### src/rtl/io_line_pkg.sv
// Shared types and defaults for the io_line_bank short-line track bank.
// Also carries the command legality check used when a command is latched.
package io_line_pkg;

    localparam int WORD_BITS_DEF = 29;
    localparam int WORDS_DEF     = 4;
    localparam int NCH_DEF       = 3;
    localparam int CH_W          = 3;
    localparam int WORD_W        = 7;
    localparam int REM_W         = 8;

    typedef enum logic [1:0] {
        OP_CLEAR = 2'd0,
        OP_LOAD  = 2'd1,
        OP_COPY  = 2'd2,
        OP_OR    = 2'd3
    } op_t;

    typedef logic [1:0] state_t;

    localparam state_t ST_IDLE   = 2'd0;
    localparam state_t ST_ARM    = 2'd1;
    localparam state_t ST_ACTIVE = 2'd2;
    localparam state_t ST_DONE   = 2'd3;

    typedef struct packed {
        op_t               op;
        logic [CH_W-1:0]   ch;
        logic [CH_W-1:0]   src;
        logic [WORD_W-1:0] word;
        logic              all;
        logic              bad;
    } cmd_t;

    function automatic logic cmd_illegal(
        input op_t               op,
        input logic [CH_W-1:0]   ch,
        input logic [CH_W-1:0]   src,
        input logic [WORD_W-1:0] word,
        input logic              all,
        input int                nch,
        input int                words
    );
        logic bad;
        bad = 1'b0;
        if (int'(ch) >= nch)
            bad = 1'b1;
        if (op == OP_COPY && int'(src) >= nch)
            bad = 1'b1;
        if (!all && int'(word) >= words)
            bad = 1'b1;
        return bad;
    endfunction

endpackage

### src/rtl/io_line_bank_track.sv
// One recirculating drum line: LEN-bit serial shift register, cleared by reset.
// A bit entering at din reappears at dout exactly LEN cycles later.
module line_track #(
    parameter int LEN = 116
) (
    input  logic clk,
    input  logic rst,
    input  logic din,
    output logic dout
);

    logic [LEN-1:0] sr_q;

    always_ff @(posedge clk or posedge rst) begin
        if (rst)
            sr_q <= '0;
        else
            sr_q <= {sr_q[LEN-2:0], din};
    end

    assign dout = sr_q[LEN-1];

endmodule

### src/rtl/io_line_bank.sv
// Bank of NCH recirculating lines with a queued word-addressed command engine.
// Optional feature: define IO_LINE_MARKER_EN for the AUTO reload marker on channel 0.
module io_line_bank
    import io_line_pkg::*;
#(
    parameter int NCH       = NCH_DEF,
    parameter int WORDS     = WORDS_DEF,
    parameter int WORD_BITS = WORD_BITS_DEF
) (
    input  logic              CLOCK,
    input  logic              rst,
    input  logic              T0,
    input  logic              cmd_valid,
    output logic              cmd_ready,
    input  logic [1:0]        cmd_op,
    input  logic [CH_W-1:0]   cmd_ch,
    input  logic [CH_W-1:0]   cmd_src,
    input  logic [WORD_W-1:0] cmd_word,
    input  logic              cmd_all,
    input  logic              sin,
    input  logic              AUTO,
    output logic [NCH-1:0]    dout,
    output logic              sout,
    output logic [WORD_W-1:0] word_pos,
    output logic              done,
    output logic              err
);

    localparam int                L         = WORDS * WORD_BITS;
    localparam int                BC_W      = $clog2(WORD_BITS);
    localparam logic [WORD_W-1:0] LAST_WORD = WORD_W'(WORDS - 1);
    localparam logic [REM_W-1:0]  REM_ALL   = REM_W'(WORDS);

    state_t              state_q, state_d;
    cmd_t                cmd_q, cmd_d;
    logic [REM_W-1:0]    rem_q, rem_d;
    logic [WORD_W-1:0]   word_pos_q, word_pos_d;
    logic [BC_W-1:0]     bit_cnt_q, bit_cnt_d;
    logic [NCH-1:0]      din;
    logic [NCH-1:0]      mark_vec;
    logic [7:0]          dout_pad;
    logic                wr_bit;
    logic                active;

    // Frame counters: T0 closes a word, so the cycle after T0 is bit 0 of the next word.
    always_comb begin
        word_pos_d = word_pos_q;
        bit_cnt_d  = bit_cnt_q + 1'b1;
        if (T0) begin
            bit_cnt_d  = '0;
            word_pos_d = (word_pos_q == LAST_WORD) ? '0 : word_pos_q + 1'b1;
        end
    end

    always_comb begin
        state_d = state_q;
        cmd_d   = cmd_q;
        rem_d   = rem_q;
        case (state_q)
            ST_IDLE: begin
                if (cmd_valid) begin
                    cmd_d = '{op:   op_t'(cmd_op),
                              ch:   cmd_ch,
                              src:  cmd_src,
                              word: cmd_word,
                              all:  cmd_all,
                              bad:  cmd_illegal(op_t'(cmd_op), cmd_ch, cmd_src,
                                                cmd_word, cmd_all, NCH, WORDS)};
                    state_d = ST_ARM;
                end
            end
            ST_ARM: begin
                // An illegal command only passes through here for one cycle.
                if (cmd_q.bad) begin
                    state_d = ST_DONE;
                end else if (T0 && (cmd_q.all || word_pos_d == cmd_q.word)) begin
                    state_d = ST_ACTIVE;
                    rem_d   = cmd_q.all ? REM_ALL : REM_W'(1);
                end
            end
            ST_ACTIVE: begin
                if (T0) begin
                    rem_d = rem_q - 1'b1;
                    if (rem_q == REM_W'(1))
                        state_d = ST_DONE;
                end
            end
            default: state_d = ST_IDLE;
        endcase
    end

    always_ff @(posedge CLOCK or posedge rst) begin
        if (rst) begin
            state_q    <= ST_IDLE;
            cmd_q      <= '0;
            rem_q      <= '0;
            word_pos_q <= '0;
            bit_cnt_q  <= '0;
        end else begin
            state_q    <= state_d;
            cmd_q      <= cmd_d;
            rem_q      <= rem_d;
            word_pos_q <= word_pos_d;
            bit_cnt_q  <= bit_cnt_d;
        end
    end

    assign active = (state_q == ST_ACTIVE);

    always_comb begin
        dout_pad          = '0;
        dout_pad[NCH-1:0] = dout;
        case (cmd_q.op)
            OP_CLEAR: wr_bit = 1'b0;
            OP_LOAD:  wr_bit = sin;
            OP_COPY:  wr_bit = dout_pad[cmd_q.src];
            OP_OR:    wr_bit = dout_pad[cmd_q.ch] | sin;
            default:  wr_bit = 1'b0;
        endcase
    end

`ifdef IO_LINE_MARKER_EN
    // Marker is ORed after the command mux so it survives a CLEAR of channel 0.
    logic marker;
    assign marker   = AUTO && !word_pos_q[0] && (bit_cnt_q == BC_W'(1));
    assign mark_vec = NCH'(marker);
`else
    logic unused_marker;
    assign unused_marker = ^{AUTO, bit_cnt_q};
    assign mark_vec      = '0;
`endif

    for (genvar c = 0; c < NCH; c++) begin : g_ch
        logic sel;
        assign sel    = active && (cmd_q.ch == CH_W'(c));
        assign din[c] = (sel ? wr_bit : dout[c]) | mark_vec[c];

        line_track #(.LEN(L)) u_trk (
            .clk  (CLOCK),
            .rst  (rst),
            .din  (din[c]),
            .dout (dout[c])
        );
    end

    assign cmd_ready = (state_q == ST_IDLE);
    assign done      = (state_q == ST_DONE);
    assign err       = done && cmd_q.bad;
    assign sout      = active ? dout_pad[cmd_q.ch] : 1'b0;
    assign word_pos  = word_pos_q;

endmodule

### config.mk
export PLATFORM = ihp-sg13g2
export DESIGN_NAME = io_line_bank
export DESIGN_NICKNAME = d
export VERILOG_FILES = /design/src/rtl/io_line_pkg.sv /design/src/rtl/io_line_bank_track.sv /design/src/rtl/io_line_bank.sv
export SDC_FILE = /design/constraint.sdc
export NUM_CORES = 1
export LEC_CHECK = 0
export ABC_AREA = 1
export BUFFER_PORTS_ARGS = -buffer_cell sg13g2_buf_2
export CAP_MARGIN = 25
export CORE_ASPECT_RATIO = 1.25
export CORE_MARGIN = 22
export CORE_UTILIZATION = 59
export CTS_BUF_LIST = sg13g2_buf_2 sg13g2_buf_4 sg13g2_buf_8
export DETAILED_ROUTE_END_ITERATION = 16
export GPL_ROUTABILITY_DRIVEN = 1
export PLACE_DENSITY = 0.94
export SLEW_MARGIN = 25
export SYNTH_ARGS = -nofsm -noshare
export SYNTH_HDL_FRONTEND = slang
export SYNTH_HIERARCHICAL = 1
export SYNTH_SLANG_ARGS = --single-unit
### constraint.sdc
create_clock -name CLOCK -period 1.59 [get_ports CLOCK]
set_input_delay 0.0795 -clock CLOCK [delete_from_list [all_inputs] [get_ports CLOCK]]
set_output_delay 0.0795 -clock CLOCK [all_outputs]
set_load 0.005 [all_outputs]
### ihp-sg13g2_excerpts/config.mk
# From ihp-sg13g2/config.mk (excerpt)
# A value set with ?= is a default, which the design's own settings replace.
export DONT_USE_CELLS += \
sg13g2_lgcp_1 \
sg13g2_sighold \
sg13g2_slgcp_1 \
sg13g2_dfrbp_2
export IO_PLACER_V ?= Metal2
export IO_PLACER_H ?= Metal3
export CORE_MARGIN ?= 17.5
export PLACE_DENSITY ?= 0.65
export MIN_ROUTING_LAYER    ?= Metal2
export MAX_ROUTING_LAYER    ?= Metal5
### ihp-sg13g2_excerpts/tech.lef
# From ihp-sg13g2/lef/sg13g2_tech.lef (excerpt)
LAYER Metal1
  TYPE ROUTING ;
  DIRECTION HORIZONTAL ;
  PITCH 0.42 ;
  WIDTH 0.16 ;
END Metal1
LAYER Metal2
  TYPE ROUTING ;
  DIRECTION VERTICAL ;
  PITCH 0.48 ;
  WIDTH 0.20 ;
END Metal2
LAYER Metal3
  TYPE ROUTING ;
  DIRECTION HORIZONTAL ;
  PITCH 0.42 ;
  WIDTH 0.20 ;
END Metal3
LAYER Metal4
  TYPE ROUTING ;
  DIRECTION VERTICAL ;
  PITCH 0.48 ;
  WIDTH 0.20 ;
END Metal4
LAYER Metal5
  TYPE ROUTING ;
  DIRECTION HORIZONTAL ;
  PITCH 0.42 ;
  WIDTH 0.20 ;
END Metal5
# From ihp-sg13g2/lef/sg13g2_stdcell.lef (excerpt)
SITE CoreSite
  CLASS CORE ;
  SIZE 0.48 BY 3.78 ;
END CoreSite
### ihp-sg13g2_excerpts/setRC.tcl
# From ihp-sg13g2/setRC.tcl (excerpt)
# Resistance in kohm and capacitance in pF, per um of wire. Final timing uses extracted values instead.
set_layer_rc -layer Metal2 -resistance 2.53519E-03 -capacitance 1.69121E-04
set_layer_rc -layer Metal3 -resistance 1.54329E-03 -capacitance 1.82832E-04
set_layer_rc -layer Metal4 -resistance 6.31424E-04 -capacitance 1.66454E-04
set_layer_rc -layer Metal5 -resistance 6.84051E-04 -capacitance 8.57431E-05
set_wire_rc -signal -resistance 2.07259E-03 -capacitance 1.73072E-04
set_wire_rc -clock -resistance 2.48603E-03 -capacitance 1.44812E-04
### ihp-sg13g2_excerpts/cells.lib
/* Parts of the Liberty data used for synthesis and timing (excerpt, values as in the source). It
   holds, for a selection of cell families, the type with the most total area after synthesis of the
   first run. It also covers part of the worst setup path after synthesis of the first run. Delay
   tables are given for some arcs of that path, cut to the rows and columns near its slews and
   loads. The other tables are samples, cut to their first index points. Other cells, attributes and
   tables are omitted. */
/* ihp-sg13g2/lib/sg13g2_stdcell_typ_1p20V_25C.lib */
library (sg13g2_stdcell_typ_1p20V_25C) {
  delay_model : table_lookup;
  capacitive_load_unit (1,pf);
  leakage_power_unit : "1pW";
  time_unit : "1ns";
  voltage_unit : "1V";
  nom_temperature : 25;
  nom_voltage : 1.2;
  operating_conditions (sg13g2_stdcell_typ_1p20V_25C) {
    process : 1;
    temperature : 25;
    voltage : 1.2;
  }
  lu_table_template (TIMING_DELAY_7x7ds1) {
    variable_1 : input_net_transition;
    variable_2 : total_output_net_capacitance;
  }
  power_lut_template (passive_POWER_7x1ds1) {
    variable_1 : input_transition_time;
  }
  cell (sg13g2_buf_8) {
    area : 23.5872;
    pin (X) {
      direction : "output";
      function : "A";
      timing () {
        related_pin : "A";
        timing_sense : positive_unate;
        timing_type : combinational;
        cell_fall (TIMING_DELAY_7x7ds1) {
          index_1 ("0.0186, 0.0966");
          index_2 ("0.001, 0.1872, 0.312");
          values ( \
            "0.0630408, 0.128584, 0.164302", \
            "0.100198, 0.166951, 0.202729" \
          );
        }
      }
    }
    pin (A) {
      direction : "input";
      capacitance : 0.00856578;
    }
  }
  cell (sg13g2_dfrbpq_1) {
    area : 48.9888;
    cell_leakage_power : 510.516;
    pin (Q) {
      direction : "output";
      function : "IQ";
      timing () {
        related_pin : "CLK";
        timing_sense : non_unate;
        timing_type : rising_edge;
        cell_rise (TIMING_DELAY_7x7ds1) {
          index_1 ("0.0186, 0.0966, 0.174");
          index_2 ("0.001, 0.0234");
          values ( \
            "0.156312, 0.221556", \
            "0.193883, 0.259702", \
            "0.219552, 0.28525" \
          );
        }
      }
    }
    pin (CLK) {
      direction : "input";
      capacitance : 0.00276968;
      internal_power () {
        rise_power (passive_POWER_7x1ds1) {
          index_1 ("0.0186, 0.0966");
          values ( \
            "0.0110468, 0.0106605" \
          );
        }
      }
    }
    pin (D) {
      direction : "input";
      capacitance : 0.00141962;
    }
    pin (RESET_B) {
      direction : "input";
      capacitance : 0.00508666;
    }
    ff (IQ,IQN) {
      clear : "RESET_B'";
      clocked_on : "CLK";
      next_state : "D";
    }
  }
  cell (sg13g2_inv_1) {
    area : 5.4432;
    cell_leakage_power : 63.0032;
    pin (Y) {
      direction : "output";
      function : "!(A)";
    }
    pin (A) {
      direction : "input";
      capacitance : 0.00286745;
    }
  }
  cell (sg13g2_nand2_1) {
    area : 7.2576;
    cell_leakage_power : 81.2456;
    pin (Y) {
      direction : "output";
      function : "!(A*B)";
    }
    pin (A) {
      direction : "input";
      capacitance : 0.00288593;
    }
    pin (B) {
      direction : "input";
      capacitance : 0.00297812;
    }
  }
  cell (sg13g2_nand2_2) {
    area : 10.8864;
    pin (Y) {
      direction : "output";
      function : "!(A*B)";
      timing () {
        related_pin : "A";
        timing_sense : negative_unate;
        timing_type : combinational;
        cell_fall (TIMING_DELAY_7x7ds1) {
          index_1 ("0.0186, 0.0966");
          index_2 ("0.001, 0.0468");
          values ( \
            "0.027759, 0.128487", \
            "0.0486642, 0.169885" \
          );
        }
      }
    }
    pin (A) {
      direction : "input";
      capacitance : 0.00559162;
    }
    pin (B) {
      direction : "input";
      capacitance : 0.00571313;
    }
  }
  cell (sg13g2_nor3_2) {
    area : 16.3296;
    pin (Y) {
      direction : "output";
      function : "!(A+B+C)";
      timing () {
        related_pin : "C";
        timing_sense : negative_unate;
        timing_type : combinational;
        cell_rise (TIMING_DELAY_7x7ds1) {
          index_1 ("0.0186, 0.0966");
          index_2 ("0.001, 0.0468, 0.078");
          values ( \
            "0.0462979, 0.253526, 0.390759", \
            "0.0695274, 0.282839, 0.420789" \
          );
        }
      }
    }
    pin (A) {
      direction : "input";
      capacitance : 0.00575969;
    }
    pin (B) {
      direction : "input";
      capacitance : 0.0057518;
    }
    pin (C) {
      direction : "input";
      capacitance : 0.00557185;
    }
  }
  cell (sg13g2_o21ai_1) {
    area : 9.072;
    pin (Y) {
      direction : "output";
      function : "!((A1+A2)*B1)";
      timing () {
        related_pin : "A1";
        timing_sense : negative_unate;
        timing_type : combinational;
        cell_rise (TIMING_DELAY_7x7ds1) {
          index_1 ("0.0186, 0.0966, 0.174");
          index_2 ("0.001, 0.0234");
          values ( \
            "0.0668415, 0.223627", \
            "0.0953483, 0.256032", \
            "0.113884, 0.283765" \
          );
        }
      }
    }
    pin (A1) {
      direction : "input";
      capacitance : 0.00337155;
    }
    pin (A2) {
      direction : "input";
      capacitance : 0.0033406;
    }
    pin (B1) {
      direction : "input";
      capacitance : 0.00320963;
    }
  }
}
# --- Word-level counts from Yosys, hierarchy flattened ---
# Cells that the tools add are included.
# W data, S select, Z words.
totals:
  inputBits: 22
  reg_bits: 382
  word_cells: 79
  output_inout_bits: 14
op_classes:
  n_reduce_logical: 16
  mux: 25
  add_sub_neg: 2
  order_cmp: 5
  bitwise: 1
  n_eq_ne: 18
op_table:
  columns: ["operator", "n"]
  rows:
  - ["$mux W8", 3]
  - ["$pmux W8 S2", 1]
  - ["$mux W7", 2]
  - ["$eq A2 B2 Y1 const B", 5]
  - ["$mux W2", 5]
  - ["$mux W1", 9]
  - ["$eq A8 B1 Y1 const B", 1]
  - ["$lt A3 B4 Y1 const B", 2]
  - ["$ne A2 B2 Y1 const B", 4]
  - ["$reduce_and A4 Y1", 2]
  - ["$sub A8 B1 Y8 const B", 1]
  - ["$add A7 B1 Y7 const B", 1]
  - ["$eq A7 B2 Y1 const B", 1]
  - ["$eq A7 B7 Y1", 1]
  - ["$ge A7 B3 Y1 const B", 1]
  - ["$logic_and A1 B1 Y1", 7]
  - ["$bmux W1 S3", 2]
  - ["$ge A3 B2 Y1 const B", 2]
  - ["$pmux W2 S3", 1]
  - ["$eq A2 B1 Y1 const B", 2]
  - ["$logic_not A2 Y1", 2]
  - ["$pmux W1 S4", 1]
  - ["$eq A3 B1 Y1 const B", 1]
  - ["$eq A3 B2 Y1 const B", 1]
  - ["9 further kinds", 9]

# --- Logic depth before layout (Yosys ltp) ---
# Gate-level depths: netlist of the first run.
depth:
  word_depth: 9
  ltp_mapped: 17
  ltp_nobuf: 16

# --- By module ---
# Netlist of the first run, hierarchy kept.
by_module_without_submodules:
  columns: ["module", "instances", "seq_area_each_um2", "cells_per_inst", "area_each_um2"]
  rows:
  - ["line_track", 3, 5682.7, 117, 5690.0]
  - ["io_line_bank", 1, 1665.6, 238, 3429.1]

# --- Worst setup path after synthesis of the first run ---
# OpenSTA, ideal clock, no wires.
synth_timing:
  kind: "register to register"
  start: "reg word_pos_q[0] (netlist: word_pos[0])"
  end: "reg rem_q[1]"
  setup_slack_ns: 0.271
  setup_time_ns: 0.129
  path_buffers: 1
  required_ns: 1.461
  arrival_ns: 1.190
  period_less_slack_ns: 1.319
  path_stages_with_launch: 16
  path_cell_list: "dfrbpq_1 -> nand2_2 -> nor3_2 -> nand3_1 -> nand2_2 -> nand2_2 -> nand2_2 -> nand2_2 -> nor2_2 -> nand3_1 -> nand2_1 -> nand2_2 -> nand2_2 -> nand2_2 -> buf_8 -> o21ai_1"
synth_via:
  elab_chain_len: 8
  elab_cells_between_ends: 9
  classes_between: "add/sub: 1; eq/ne: 3; mux: 2; reduce/logical: 3"
synth_rtl:
  columns: ["item", "line", "source"]
  rows:
  - ["from (decl)", "io_line_bank.sv:37", "logic [WORD_W-1:0] word_pos_q, word_pos_d;"]
  - ["from (signal assigned)", "io_line_bank.sv:103", "word_pos_q <= word_pos_d;"]
  - ["$add A7 B1 Y7 or $eq A7 B2 Y1 (tied branches)", "io_line_bank.sv:51", "word_pos_d = (word_pos_q == LAST_WORD) ? '0 : word_pos_q + 1'b1;"]
  - ["$mux W7 (*)", "io_line_bank.sv:51", null]
  - ["$mux W7 (*)", "io_line_bank.sv:49", "if (T0) begin"]
  - ["named net word_pos_d[4]", "io_line_bank.sv:37", null]
  - ["$eq A7 B7 Y1 (*)", "io_line_bank.sv:76", "end else if (T0 && (cmd_q.all || word_pos_d == cmd_q.word)) begin"]
  - ["$logic_or A1 B1 Y1 (*)", "io_line_bank.sv:76", null]
  - ["$logic_and A1 B1 Y1 (*)", "io_line_bank.sv:76", null]
  - ["$ne A2 B2 Y1 (no source line) (*)", null, null]
  - ["$reduce_and A4 Y1 (no source line) (*)", null, null]
  - ["to (signal assigned)", "io_line_bank.sv:102", "rem_q <= rem_d;"]
  - ["to (decl)", "io_line_bank.sv:36", "logic [REM_W-1:0] rem_q, rem_d;"]
# Mark *: on every way through the listed nets, which the timed path passes. The rest lies on a longest branch.
# A chain may end at the register's enable or synchronous reset.

# --- Worst setup path in the final report of the first run ---
layout_timing:
  start: "reg word_pos_q[1] (netlist: word_pos[1])"
  end: "reg rem_q[0]"
layout_via:
  elab_chain_len: 8
  elab_cells_between_ends: 9
  classes_between: "add/sub: 1; eq/ne: 3; mux: 2; reduce/logical: 3"
layout_rtl:
  columns: ["item", "line"]
  rows:
  - ["$add A7 B1 Y7 or $eq A7 B2 Y1 (tied branches)", "io_line_bank.sv:51"]
  - ["$mux W7", "io_line_bank.sv:51"]
  - ["$mux W7 (*)", "io_line_bank.sv:49"]
  - ["$eq A7 B7 Y1 (*)", "io_line_bank.sv:76"]
  - ["$logic_or A1 B1 Y1 (*)", "io_line_bank.sv:76"]
  - ["$logic_and A1 B1 Y1 (*)", "io_line_bank.sv:76"]
  - ["$ne A2 B2 Y1 (no source line) (*)", null]
  - ["$reduce_and A4 Y1 (no source line) (*)", null]
# Mark *: on every way between the ends. The rest lies on a longest branch, timed or not.

# --- The excerpt's cells in the synthesized netlist of the first run ---
synth_cell_usage:
  columns: ["lib_cell", "n", "total_area_um2"]
  rows:
  - ["dfrbpq_1", 382, 18713.7]
  - ["nand2_1", 45, 326.6]
  - ["inv_1", 36, 196.0]
  - ["o21ai_1", 15, 136.1]
  - ["nand2_2", 8, 87.1]
  - ["buf_8", 1, 23.6]
  - ["nor3_2", 1, 16.3]
  - ["other types (17)", 101, 999.6]
  - ["all cells", 589, 20499.0]

# --- Cell delays on the worst setup path before layout of the first run ---
# OpenSTA, ideal clock, no wires.
synth_path_start:
  kind: "register to register"
  launch_clk_at_ns: 0.0000
synth_path_arcs:
  columns: ["lib_cell", "pins", "edges", "input_transition_ns", "fanout", "output_load_pF", "arc_delay_ns"]
  rows:
  - ["dfrbpq_1", "CLK to Q", "rise to rise", 0.0000, 4, 0.0192, 0.2004]
  - ["nand2_2", "A to Y", "rise to fall", 0.0872, 3, 0.0133, 0.0781]
  - ["nor3_2", "C to Y", "fall to rise", 0.0622, 6, 0.0197, 0.1454]
  - ["nand3_1", "A to Y", "rise to fall", 0.1615, 2, 0.0084, 0.1369]
  - ["nand2_2", "B to Y", "fall to rise", 0.1135, 2, 0.0071, 0.0634]
  - ["nand2_2", "A to Y", "rise to fall", 0.0454, 1, 0.0055, 0.0455]
  - ["nand2_2", "A to Y", "fall to rise", 0.0340, 1, 0.0057, 0.0314]
  - ["nand2_2", "A to Y", "rise to fall", 0.0359, 1, 0.0055, 0.0426]
  - ["nor2_2", "B to Y", "fall to rise", 0.0321, 1, 0.0029, 0.0407]
  - ["nand3_1", "A to Y", "rise to fall", 0.0328, 1, 0.0028, 0.0600]
  - ["nand2_1", "A to Y", "fall to rise", 0.0510, 1, 0.0057, 0.0467]
  - ["nand2_2", "A to Y", "rise to fall", 0.0394, 2, 0.0083, 0.0504]
  - ["nand2_2", "A to Y", "fall to rise", 0.0407, 1, 0.0057, 0.0332]
  - ["nand2_2", "A to Y", "rise to fall", 0.0336, 2, 0.0113, 0.0552]
  - ["buf_8", "A to X", "fall to fall", 0.0479, 10, 0.0295, 0.0871]
  - ["o21ai_1", "A1 to Y", "fall to rise", 0.0275, 1, 0.0014, 0.0730]
synth_path_end:
  arrival_ns: 1.1899
  required_ns: 1.4612
  setup_slack_ns: 0.2713

==> impl_metrics.csv, run 1 <==
group,metric,value,unit
grt,gr-total-overflow,0,
finish,seqCellArea,0.01872,mm²
timing,setup_viol_count_final,8,
die,die_area,0.05319,mm²
synth,synth_area,0.02050,mm²
synth,yosysTopAreaCellShare,0.9129,
pwr,power_density,872.9,mW/mm²
worst_hold_path,worstHoldStart,"cmd_src[0]",
synth,synth_seq_area_share,0.9129,
timing,maxSlewViolCount,0,
route,dr.pass1.iters,4,
worst_hold_path,min_path_type,"primary input to flop",
route,wl_metal4,846,µm
finish,nets,799,
critical_path,critPathCaptureType,"flop",
route,vias,5161,
cts,cts_buffer_depth,3,
cts,cts_made_buffers,57,
finish,finalCoreUtilization,0.6773,
pwr,switchingPower,3.278,mW
timing,drv_fanout,0,
die,io_pins,36,
route,ant_nets,0,
route,post_drt_wl_per_cell,34.63,µm
critical_path,worstPathRequired,1.75,ns
synth,synth.distinct_cells,24,
finish,area_growth,12.34,%
cts,cts.reportedPaths.clkPinSlew,0.03,ns
pwr,p_int,16.82,mW
finish,fillers,1191,
finish,drive_above_1_share,0.1585,
die,design.core.area,0.03400,mm²
synth,synth_ff_type,"dfrbpq_1",
critical_path,reg2regPathDepth,17,
critical_path,critPathArrivalTime,1.82,ns
finish,stdcell_count,776,
grt,grt_pass1_vias,5456,
pwr,p_leak,879.0,nW
synth,synth.area.top_cells,"dfrbpq_1, nand2_1, inv_1",
route,drt_iter0_markers,262,
cts,h-tree-depth,3,
outcome,violations,"setup timing",
grt,grt_max_degree,9,
critical_path,slowest_stage,"dfrbpq_2",
critical_path,crit_path_frequent_cell,"nand2_2",
die,die_h,252.4,µm
timing,worst-slew-pin-transition,0.2569,ns
route,drc,0,
cts,clkSinkCount,382,
critical_path,crit_buf_inv,4,
timing,fin_crit_sh,1.044,
route,avgViaCountPerCell,6.651,
timing,fin_skew,0.009086,ns
critical_path,rrSetupSlack,-0.07,ns
timing,finalCriticalPeriod,1.661,ns
pwr,vdd.ir_drop.worst,10010,µV
synth,syn_nets,611,
flow_run,drv_cap,0,
placed_design,io_buffers,34,
critical_path,startpoint_type,"flop",
worst_hold_path,hold_path_end,"cmd_q[9]",
grt,grt_util_all_layers,0.06699,
outcome,status,"finished with violations",
finish,multi_input_area,0.001548,mm²
finish,diodes,0,
synth,synth_common_cells,"dfrbpq_1, nand2_1, inv_1, nor2_1",
route,wl_metal3,10530,µm
grt,grt_pass1_wl,41350,µm
timing,max_freq,602.2,MHz
worst_hold_path,worstHoldPathCells,3,
critical_path,crit_type,"flop to flop",
timing,timing.final.hold_violations,0,
cts,insertion_delay,0.28,ns
critical_path,crit_chain,"inv_2 > nor3_2 > buf_2 > nand3_1 > nand2_1 > nand2_2 > nand2_1 > nand2_2 > nor2_2 > nand3_1 > nand2_1 > nand2_2 > nand2_2 > nand2_2 > buf_1 > buf_1 > a21oi_1",
die,initial_core_util,0.6029,
cts,cts_tree,"built",
timing,finalWorstSetupSlack,-0.07060,ns
critical_path,crit_family,"simple AND/OR/NAND/NOR gates",
synth,syn_area_per_cell,34.80,µm²
pwr,seq_power_share,0.688,
critical_path,r2r-end,"rem_q[0]",
synth,synth_seq_cells,382,
cts,root_buffer,"buf_8",
timing,relSlewSlack,0.8975,
route,wirelength_metal2,15500,µm
critical_path,worst_r2r_startpoint,"word_pos[1]",
placed_design,gp_routability_congestion,0.5067,
placed_design,placedCellCount,689,
pwr,p_total,20.10,mW
pwr,power_frac_clock,0.238,
critical_path,cp_max_fo,5,
die,dieWidth,210.7,µm
die,tap_cells,0,
placed_design,dp_hpwl,16410,µm
synth,synth.most_common_cell,"dfrbpq_1",
critical_path,cp_slowest_stage_delay,0.20,ns
timing,fin_hold_ws,0.02227,ns
synth,yosys.area.top_type,"dfrbpq_1",
synth,ys_warn_count,6,
synth,synthCells,589,
critical_path,cp.depth,17,
pwr,pwr-share-comb,0.074,
die,rows,54,
grt,antenna_found_initial,0,
route,drt-total-wl,26870,µm
pwr,switching_share,0.1631,
-- worst reg2reg max path, stage delays in order, from the launching register on --
cell	delay, ns
dfrbpq_2	0.20
inv_2	0.04
nor3_2	0.15
buf_2	0.13
nand3_1	0.11
nand2_1	0.07
nand2_2	0.07
nand2_1	0.07
nand2_2	0.07
nor2_2	0.05
nand3_1	0.08
nand2_1	0.06
nand2_2	0.06
nand2_2	0.04
nand2_2	0.08
buf_1	0.08
buf_1	0.06
a21oi_1	0.09
-- how the worst max path moves through the flow --
stage                 from  endpoint  slack (ns)
3_5_place_dp   word_pos[0]  rem_q[2]       -0.09
3_3_place_gp   word_pos[0]  rem_q[2]        0.14
2_1_floorplan  word_pos[0]  rem_q[1]        0.27
6_report       word_pos[1]  rem_q[0]       -0.07
5_1_grt        word_pos[0]  rem_q[0]       -0.18
4_1_cts        word_pos[0]  rem_q[2]        0.01
-- state kept, by name, summed over array words and instances, names as in the netlist --
register	cells
g_ch.u_trk/sr_q	348
word_pos	7
state_q	2
cmd_q	17
rem_q	8
-- per-layer routing --
metal / up-vias / track usage / part of all wire
Metal4: 2 / 0.0007428 / 0.031
Metal2: 2432 / 0.1866 / 0.58
Metal3: 134 / 0.09135 / 0.39
Metal5: - / 0 / 0.00015
Metal1: 2593 / - / -
-- per-stage QoR --
step / cell area, µm² / setup WS (ns) / TNS, ns
floorplan: 20500 / 0.2713 / 0
global placement: 21280 / 0.1383 / 0
detailed placement: 21280 / -0.08893 / -0.3767
CTS: 22880 / 0.01083 / 0
global route: 23030 / -0.1761 / -1.178
finish: 23030 / -0.07060 / -0.3270
-- kinds of logic (layout without fill, tap and decap cells) --
logic type / after synthesis / in the layout / synth area share
compound gates: 33 / 33 / 0.01486
xor+xnor: 10 / 10 / 0.007081
buf+inv: 43 / 230 / 0.01283
flops: 382 / 382 / 0.9129
mux: 7 / 7 / 0.006196
simple gates: 114 / 114 / 0.04611
-- area by class of cell --
| class | instances | share of cell area |
|---|---|---|
| Sequential cell | 382 | 0.8129 |
| Multi-Input combinational cell | 164 | 0.06721 |
| Clock buffer | 57 | 0.05838 |
| Timing Repair Buffer | 133 | 0.05161 |
| Inverter | 39 | 0.009612 |
| Clock inverter | 1 | 0.0003152 |
-- what timing repair did --
item                                   in CTS  in global routing
gates resized for setup                     4                 11
cloned                                      0                  0
endpoints found under the hold margin      13                  2
pin swaps                                   2                  4
setup buffers                               3                 11
hold buffers                               13                  2
setup endpoints to repair                   7                 10
-- cell usage in the layout, fill, tap and decap left out --
master,synthesis,routed
nand2_1,45,38
nor3_2,1,1
nand4_1,2,2
xor2_1,1,1
o21ai_1,15,15
nand2_2,8,15
a22oi_1,3,3
a21oi_1,15,15
buf_2,0,39
nor2_2,1,1
buf_8,1,58
nand2b_1,1,1
nor3_1,7,7
inv_2,3,6
buf_1,3,78
nor2b_1,2,2
and3_1,2,2
nand3_1,14,14
nor4_1,2,2
xnor2_1,9,9
dlygate4sd3_1,0,15
inv_1,36,34
and2_1,4,4
dfrbpq_2,0,3
mux2_1,7,7
dfrbpq_1,382,379
nor2_1,25,25
-- power by group through the flow --
stage,sequential [mW],combinational (mW),clock (mW)
6_report,13.8,1.49,4.78
5_1_grt,13.9,1.63,5.13
4_1_cts,13.8,1.35,4.81
3_5_place_dp,13.9,1.30,0
3_3_place_gp,13.9,1.14,0
2_1_floorplan,13.9,0.891,0
No activity file was read; power rests on OpenSTA's default activity.
==> inputs of run 2 (changes only) <==
Settings changed: CELL_PAD_IN_SITES_DETAIL_PLACEMENT set to 1, CELL_PAD_IN_SITES_GLOBAL_PLACEMENT set to 2, CORE_UTILIZATION 59 to 48, PLACE_DENSITY 0.94 to 0.93.
==> impl_metrics.csv, run 2 (synthesis results as in run 1) <==
group,metric,value,unit
finish,area_growth,12.50,%
finish,mostFrequentLayoutCells,"dfrbpq_1, buf_1, buf_8, nand2_1, buf_2",
critical_path,startpoint_type,"flop",
critical_path,critPathArrivalTime,1.70,ns
cts,root_buffer,"buf_8",
critical_path,crit_chain,"nand2_2 > nor3_2 > buf_2 > nand3_1 > nand2_1 > nand2_2 > nand2_2 > nand2_2 > nor2_2 > nand3_1 > nand2_1 > nand2_2 > nand2_2 > nand2_2 > buf_8 > nand2_2 > o21ai_1",
timing,drv_fanout,0,
critical_path,slowest_stage,"dfrbpq_2",
flow_run,drv_cap,0,
critical_path,cp_max_fo,8,
placed_design,io_buffers,34,
timing,finalWorstSetupSlack,0.05317,ns
timing,fin_crit_sh,0.9666,
placed_design,post_dp_cell_area,0.02135,mm²
timing,finalSetupTns,0,ns
finish,layout_commonest_cell,"dfrbpq_1",
timing,worst-slew-pin-transition,0.2650,ns
cts,cts_made_buffers,57,
route,drt-total-wl,26140,µm
critical_path,crit_type,"flop to flop",
cts,cts.reportedPaths.clkPinSlew,0.03,ns
cts,insertion_delay,0.29,ns
timing,timing.final.hold_violations,0,
die,design.core.area,0.04180,mm²
die,die_area,0.06294,mm²
cts,cts_buffer_depth,3,
pwr,switching_share,0.1599,
timing,maxSlewViolCount,0,
timing,finalCriticalPeriod,1.537,ns
die,tap_cells,0,
finish,reg_top3,"g_ch.u_trk/sr_q x348, cmd_q x17, rem_q x8",
finish,diodes,0,
timing,setup_viol_count_final,0,
critical_path,cp_slowest_stage_delay,0.19,ns
critical_path,crit_path_frequent_cell,"nand2_2",
placed_design,dp_slack,-0.09676,ns
placed_design,dp_hpwl,16640,µm
die,rows,60,
route,post_drt_wl_per_cell,33.86,µm
pwr,power_density,867.8,mW/mm²
finish,largest_register_ffs,348,
pwr,vdd.ir_drop.worst,7537,µV
grt,grt_pass1_vias,5660,
pwr,p_leak,1269,nW
route,drc,0,
cts,clkSinkCount,382,
grt,grt_util_all_layers,0.05656,
finish,finalCoreUtilization,0.5516,
grt,gr-total-overflow,0,
critical_path,worstPathRequired,1.75,ns
worst_hold_path,min_path_type,"primary input to flop",
finish,fin_area,0.02306,mm²
outcome,status,"complete, no violations",
route,ant_nets,0,
finish,drive_above_1_share,0.1619,
grt,antenna_found_initial,1,
grt,grt_max_degree,9,
placed_design,gp_routability_congestion,0.5050,
die,initial_core_util,0.4904,
pwr,power_frac_clock,0.236,
cts,cts_tree,"built",
route,dr.pass1.iters,4,
critical_path,critPathCaptureType,"flop",
pwr,pwr-share-comb,0.072,
cts,h-tree-depth,3,
route,drt_iter0_markers,254,
finish,fillers,2147,
timing,max_freq,650.7,MHz
pwr,seq_power_share,0.691,
timing,fin_hold_ws,0.07535,ns
die,io_pins,36,
grt,grt_pass1_wl,41410,µm
pwr,p_int,16.81,mW
finish,regMostFlops,"g_ch.u_trk/sr_q",
timing,rsz0062_at_grt,"true",
timing,fin_skew,0.005754,ns
die,dieWidth,228.8,µm
die,die_h,275.1,µm
route,avgViaCountPerCell,6.540,
pwr,switchingPower,3.200,mW
timing,relSlewSlack,0.8943,
route,vias,5049,
finish,nets,795,
==> run 2: cell count changes in the layout (fill, tap and decap cells not counted) <==
cell,delta
nand2_1,+2
buf_1,-9
buf_4,+1
buf_8,+3
a21oi_2,+1
inv_2,-1
nand2_2,-2
dlygate4sd3_1,+1
a21oi_1,-1
inv_1,+1
==> run 2: metrics by stage <==
stage	power, mW	instances
after floorplan	14.77	589
after global placement	15.08	692
after detailed placement	15.26	692
after CTS	20.01	767
after global routing	20.55	772
final	20.01	772
==> run 2: layout make-up <==
cell class / count / area [µm²] / share of cell area
Sequential cell: 382 / 18720 / 0.8117
Multi-Input combinational cell: 164 / 1546 / 0.06703
Clock buffer: 57 / 1344 / 0.05830
Timing Repair Buffer: 129 / 1225 / 0.05311
Inverter: 39 / 219.5 / 0.009520
Clock inverter: 1 / 7.258 / 0.0003147
==> run 2: power by group through the flow <==
stage          clock (mW)  sequential (mW)  combinational (mW)
2_1_floorplan           0             13.9               0.891
3_3_place_gp            0             13.9                1.17
3_5_place_dp            0             14.0                1.31
4_1_cts              4.81             13.8                1.38
5_1_grt              5.09             13.9                1.60
6_report             4.73             13.8                1.45
==> run 2: worst max-delay path: cells and delay by family (launching register included) <==
kind	cells	cell delay [ns]
and+or+nand+nor	14	0.94
AOI/OAI and AO/OA	1	0.06
DFF	1	0.19
buffers and inverters	2	0.22
==> run 2: layer usage <==
| metal | vias up | global-route usage | wire length, µm |
|---|---|---|---|
| Metal4 | 2 | 0.0009653 | 266 |
| Metal3 | 50 | 0.08316 | 10750 |
| Metal5 | - | 0 | 2 |
| Metal2 | 2406 | 0.1489 | 15120 |
| Metal1 | 2591 | - | - |
==> run 2: worst paths after layout <==
path / start / end / slack (ns) / cells after the start
hold / removal: cmd_valid / cmd_q[14] / 0.08 / 4
setup / recovery: word_pos[0] / rem_q[2] / 0.05 / 17
max in group asynchronous: rst / g_ch[1].u_trk/sr_q[89] / 0.82 / 5
setup reg to reg: word_pos[0] / rem_q[2] / 0.05 / 17
hold reg to reg: g_ch[0].u_trk/sr_q[59] / g_ch[0].u_trk/sr_q[60] / 0.19 / 0
min in group asynchronous: rst / g_ch[0].u_trk/sr_q[20] / 0.09 / 2
==> run 2: what timing repair did <==
item                       in CTS  in global routing
hold buffers                   16                  0
pin swaps                       1                  6
gates resized for setup         4                  9
hold endpoints to repair       17                  0
setup buffers                   1                  5
cloned                          0                  0
setup endpoints to repair       8                  9
==> inputs of run 3 (changes only) <==
Settings changed: ABC_AREA 1 to not set, CORE_UTILIZATION 48 to 49, PLACE_DENSITY 0.93 to 0.94.
==> impl_metrics.csv, run 3 <==
group,metric,value,unit
outcome,status,"complete, no violations",
finish,diodes,0,
critical_path,crit_type,"flop to flop",
timing,finalWorstSetupSlack,0.07337,ns
timing,rsz0062_at_grt,"false",
placed_design,post_dp_cell_area,0.02127,mm²
timing,maxSlewViolCount,0,
finish,drive_above_1_share,0.1464,
synth,synthCells,551,
die,rows,60,
timing,drv_fanout,0,
grt,grt_max_degree,9,
critical_path,crit_family,"compound AO/OA/AOI/OAI gates",
critical_path,crit_chain,"and4_2 > xor2_1 > o21ai_1 > a221oi_1 > a21oi_2 > a221oi_1 > o21ai_1",
critical_path,cp_max_fo,5,
finish,nets,747,
die,initial_core_util,0.4946,
route,ant_nets,0,
cts,cts.reportedPaths.clkPinSlew,0.04,ns
timing,timing.final.hold_violations,0,
synth,synth_area,0.02051,mm²
grt,grt_pass1_wl,41680,µm
critical_path,critPathCaptureType,"flop",
finish,mostFrequentLayoutCells,"dfrbpq_1, buf_1, buf_8, buf_2, mux2_1",
die,tap_cells,0,
critical_path,cp_slowest_stage_delay,0.27,ns
cts,insertion_delay,0.29,ns
synth,synth.most_common_cell,"dfrbpq_1",
flow_run,drv_cap,0,
synth,synth.area.top_cells,"dfrbpq_1, mux2_1, o21ai_1",
synth,synth_common_cells,"dfrbpq_1, mux2_1, o21ai_1, inv_1, nor2_1",
critical_path,startpoint_type,"flop",
worst_hold_path,min_path_type,"primary input to flop",
timing,fin_skew,0.006364,ns
synth,syn_nets,573,
placed_design,gp_routability_congestion,0.4918,
finish,largest_register_ffs,348,
pwr,vdd.ir_drop.worst,8329,µV
synth,yosysTopAreaCellShare,0.9123,
timing,setup_viol_count_final,0,
placed_design,dp_hpwl,17460,µm
die,die_h,272.8,µm
route,avgViaCountPerCell,6.670,
synth,synth_seq_cells,382,
timing,relSlewSlack,0.8575,
critical_path,critPathArrivalTime,1.68,ns
cts,cts_buffer_depth,3,
pwr,power_density,862.4,mW/mm²
synth,yosys.area.top_type,"dfrbpq_1",
finish,layout_commonest_cell,"dfrbpq_1",
pwr,p_leak,1265,nW
route,vias,4829,
finish,multi_input_area,0.001655,mm²
finish,fin_area,0.02292,mm²
placed_design,placedCellCount,649,
cts,h-tree-depth,3,
cts,cts_made_buffers,57,
cts,cts_tree,"built",
grt,antenna_found_initial,0,
die,die_area,0.06192,mm²
die,io_pins,36,
cts,root_buffer,"buf_8",
finish,area_growth,11.72,%
die,dieWidth,227.0,µm
placed_design,dp_slack,0.08820,ns
route,drt_iter0_markers,221,
synth,synth_ff_type,"dfrbpq_1",
timing,max_freq,659.4,MHz
critical_path,slowest_stage,"dfrbpq_1",
timing,finalCriticalPeriod,1.517,ns
timing,worst-slew-pin-transition,0.3572,ns
critical_path,worstPathRequired,1.75,ns
cts,clkSinkCount,382,
timing,finalSetupTns,0,ns
grt,gr-total-overflow,0,
synth,ys_warn_count,6,
finish,reg_top3,"g_ch.u_trk/sr_q x348, cmd_q x17, rem_q x8",
finish,stdcell_count,724,
route,drt-total-wl,26670,µm
die,design.core.area,0.04148,mm²
synth,synth_seq_area_share,0.9123,
finish,seqCellArea,0.01872,mm²
grt,grt_util_all_layers,0.05905,
synth,synth.distinct_cells,30,
route,drc,0,
route,post_drt_wl_per_cell,36.83,µm
finish,regMostFlops,"g_ch.u_trk/sr_q",
critical_path,crit_buf_inv,0,
route,dr.pass1.iters,4,
synth,syn_area_per_cell,37.23,µm²
placed_design,io_buffers,34,
grt,grt_pass1_vias,5452,
finish,fillers,2101,
timing,fin_crit_sh,0.9539,
==> run 3: changes by cell type after synthesis, sizes merged, moves of 3 or more <==
cell | before | now
inv | 39 | 18
nand3 | 14 | 6
nor2 | 26 | 15
nor2b | 2 | 6
nand2 | 53 | 12
nor4 | 2 | 10
nand2b | 1 | 4
a221oi | 0 | 4
a21o | 0 | 5
mux2 | 7 | 21
xor2 | 1 | 7
xnor2 | 9 | 3
==> run 3: cell type report <==
cell class	instances	area share
multi-input combinational	147	0.07220
timing repair buffer	119	0.04766
clock inverter	1	0.0003167
sequential	382	0.8166
inverter	18	0.004513
clock buffer	57	0.05867
==> run 3: worst paths after layout <==
path	startpoint	endpoint	slack (ns)	cells after the start
max in group asynchronous	rst	g_ch[2].u_trk/sr_q[30]	0.82	5
setup / recovery	word_pos[1]	rem_q[3]	0.07	7
setup reg to reg	word_pos[1]	rem_q[3]	0.07	7
hold reg to reg	g_ch[1].u_trk/sr_q[71]	g_ch[1].u_trk/sr_q[72]	0.19	0
min in group asynchronous	rst	g_ch[1].u_trk/sr_q[93]	0.12	2
hold / removal	cmd_src[2]	cmd_q[11]	0.05	2
==> run 3: timing repair <==
| action | in CTS | in global routing |
|---|---|---|
| setup buffers | 0 | 1 |
| hold endpoints to repair | 16 | 0 |
| endpoints found under the setup margin | 0 | 7 |
| hold buffers | 16 | 0 |
| resized for setup | 0 | 2 |
==> run 3: worst reg2reg max path, stage delays in order, from the launching register on <==
cell,delay (ns)
dfrbpq_1,0.27
and4_2,0.25
xor2_1,0.14
o21ai_1,0.10
a221oi_1,0.20
a21oi_2,0.13
a221oi_1,0.20
o21ai_1,0.10
==> run 3: layer usage <==
metal | routed length (µm) | vias up | share of wire | GRT usage
Metal5 | 0 | - | 0 | 0
Metal3 | 10600 | 50 | 0.40 | 0.08213
Metal2 | 15730 | 2275 | 0.59 | 0.1623
Metal1 | - | 2504 | - | -
Metal4 | 335 | 0 | 0.013 | 0.001437
==> run 3: stage by stage <==
step,hold WS [ns],power (mW),utilization
finish,0.04741,19.76,0.5525
global route,0.03033,20.25,0.5525
CTS,0.02625,19.79,0.5517
detailed placement,0.1848,15.06,0.5128
global placement,0.1855,14.90,0.5128
floorplan,0.1836,14.66,-
==> run 3: cell families (layout without fill, tap and decap cells) <==
logic type | count (synthesis) | after routing | share of synthesized area
flip-flops | 382 | 382 | 0.9123
XOR/XNOR | 10 | 10 | 0.007076
multiplexers | 21 | 21 | 0.01857
AO/OA/AOI/OAI | 43 | 43 | 0.02184
AND/OR/NAND/NOR | 73 | 73 | 0.03264
buffers and inverters | 22 | 195 | 0.007607
==> run 3: power by group <==
part / switching (mW) / internal (mW)
Sequential: 0.313 / 13.7
Clock: 2.12 / 2.64
Combinational: 0.550 / 0.468
Total: 2.99 / 16.8
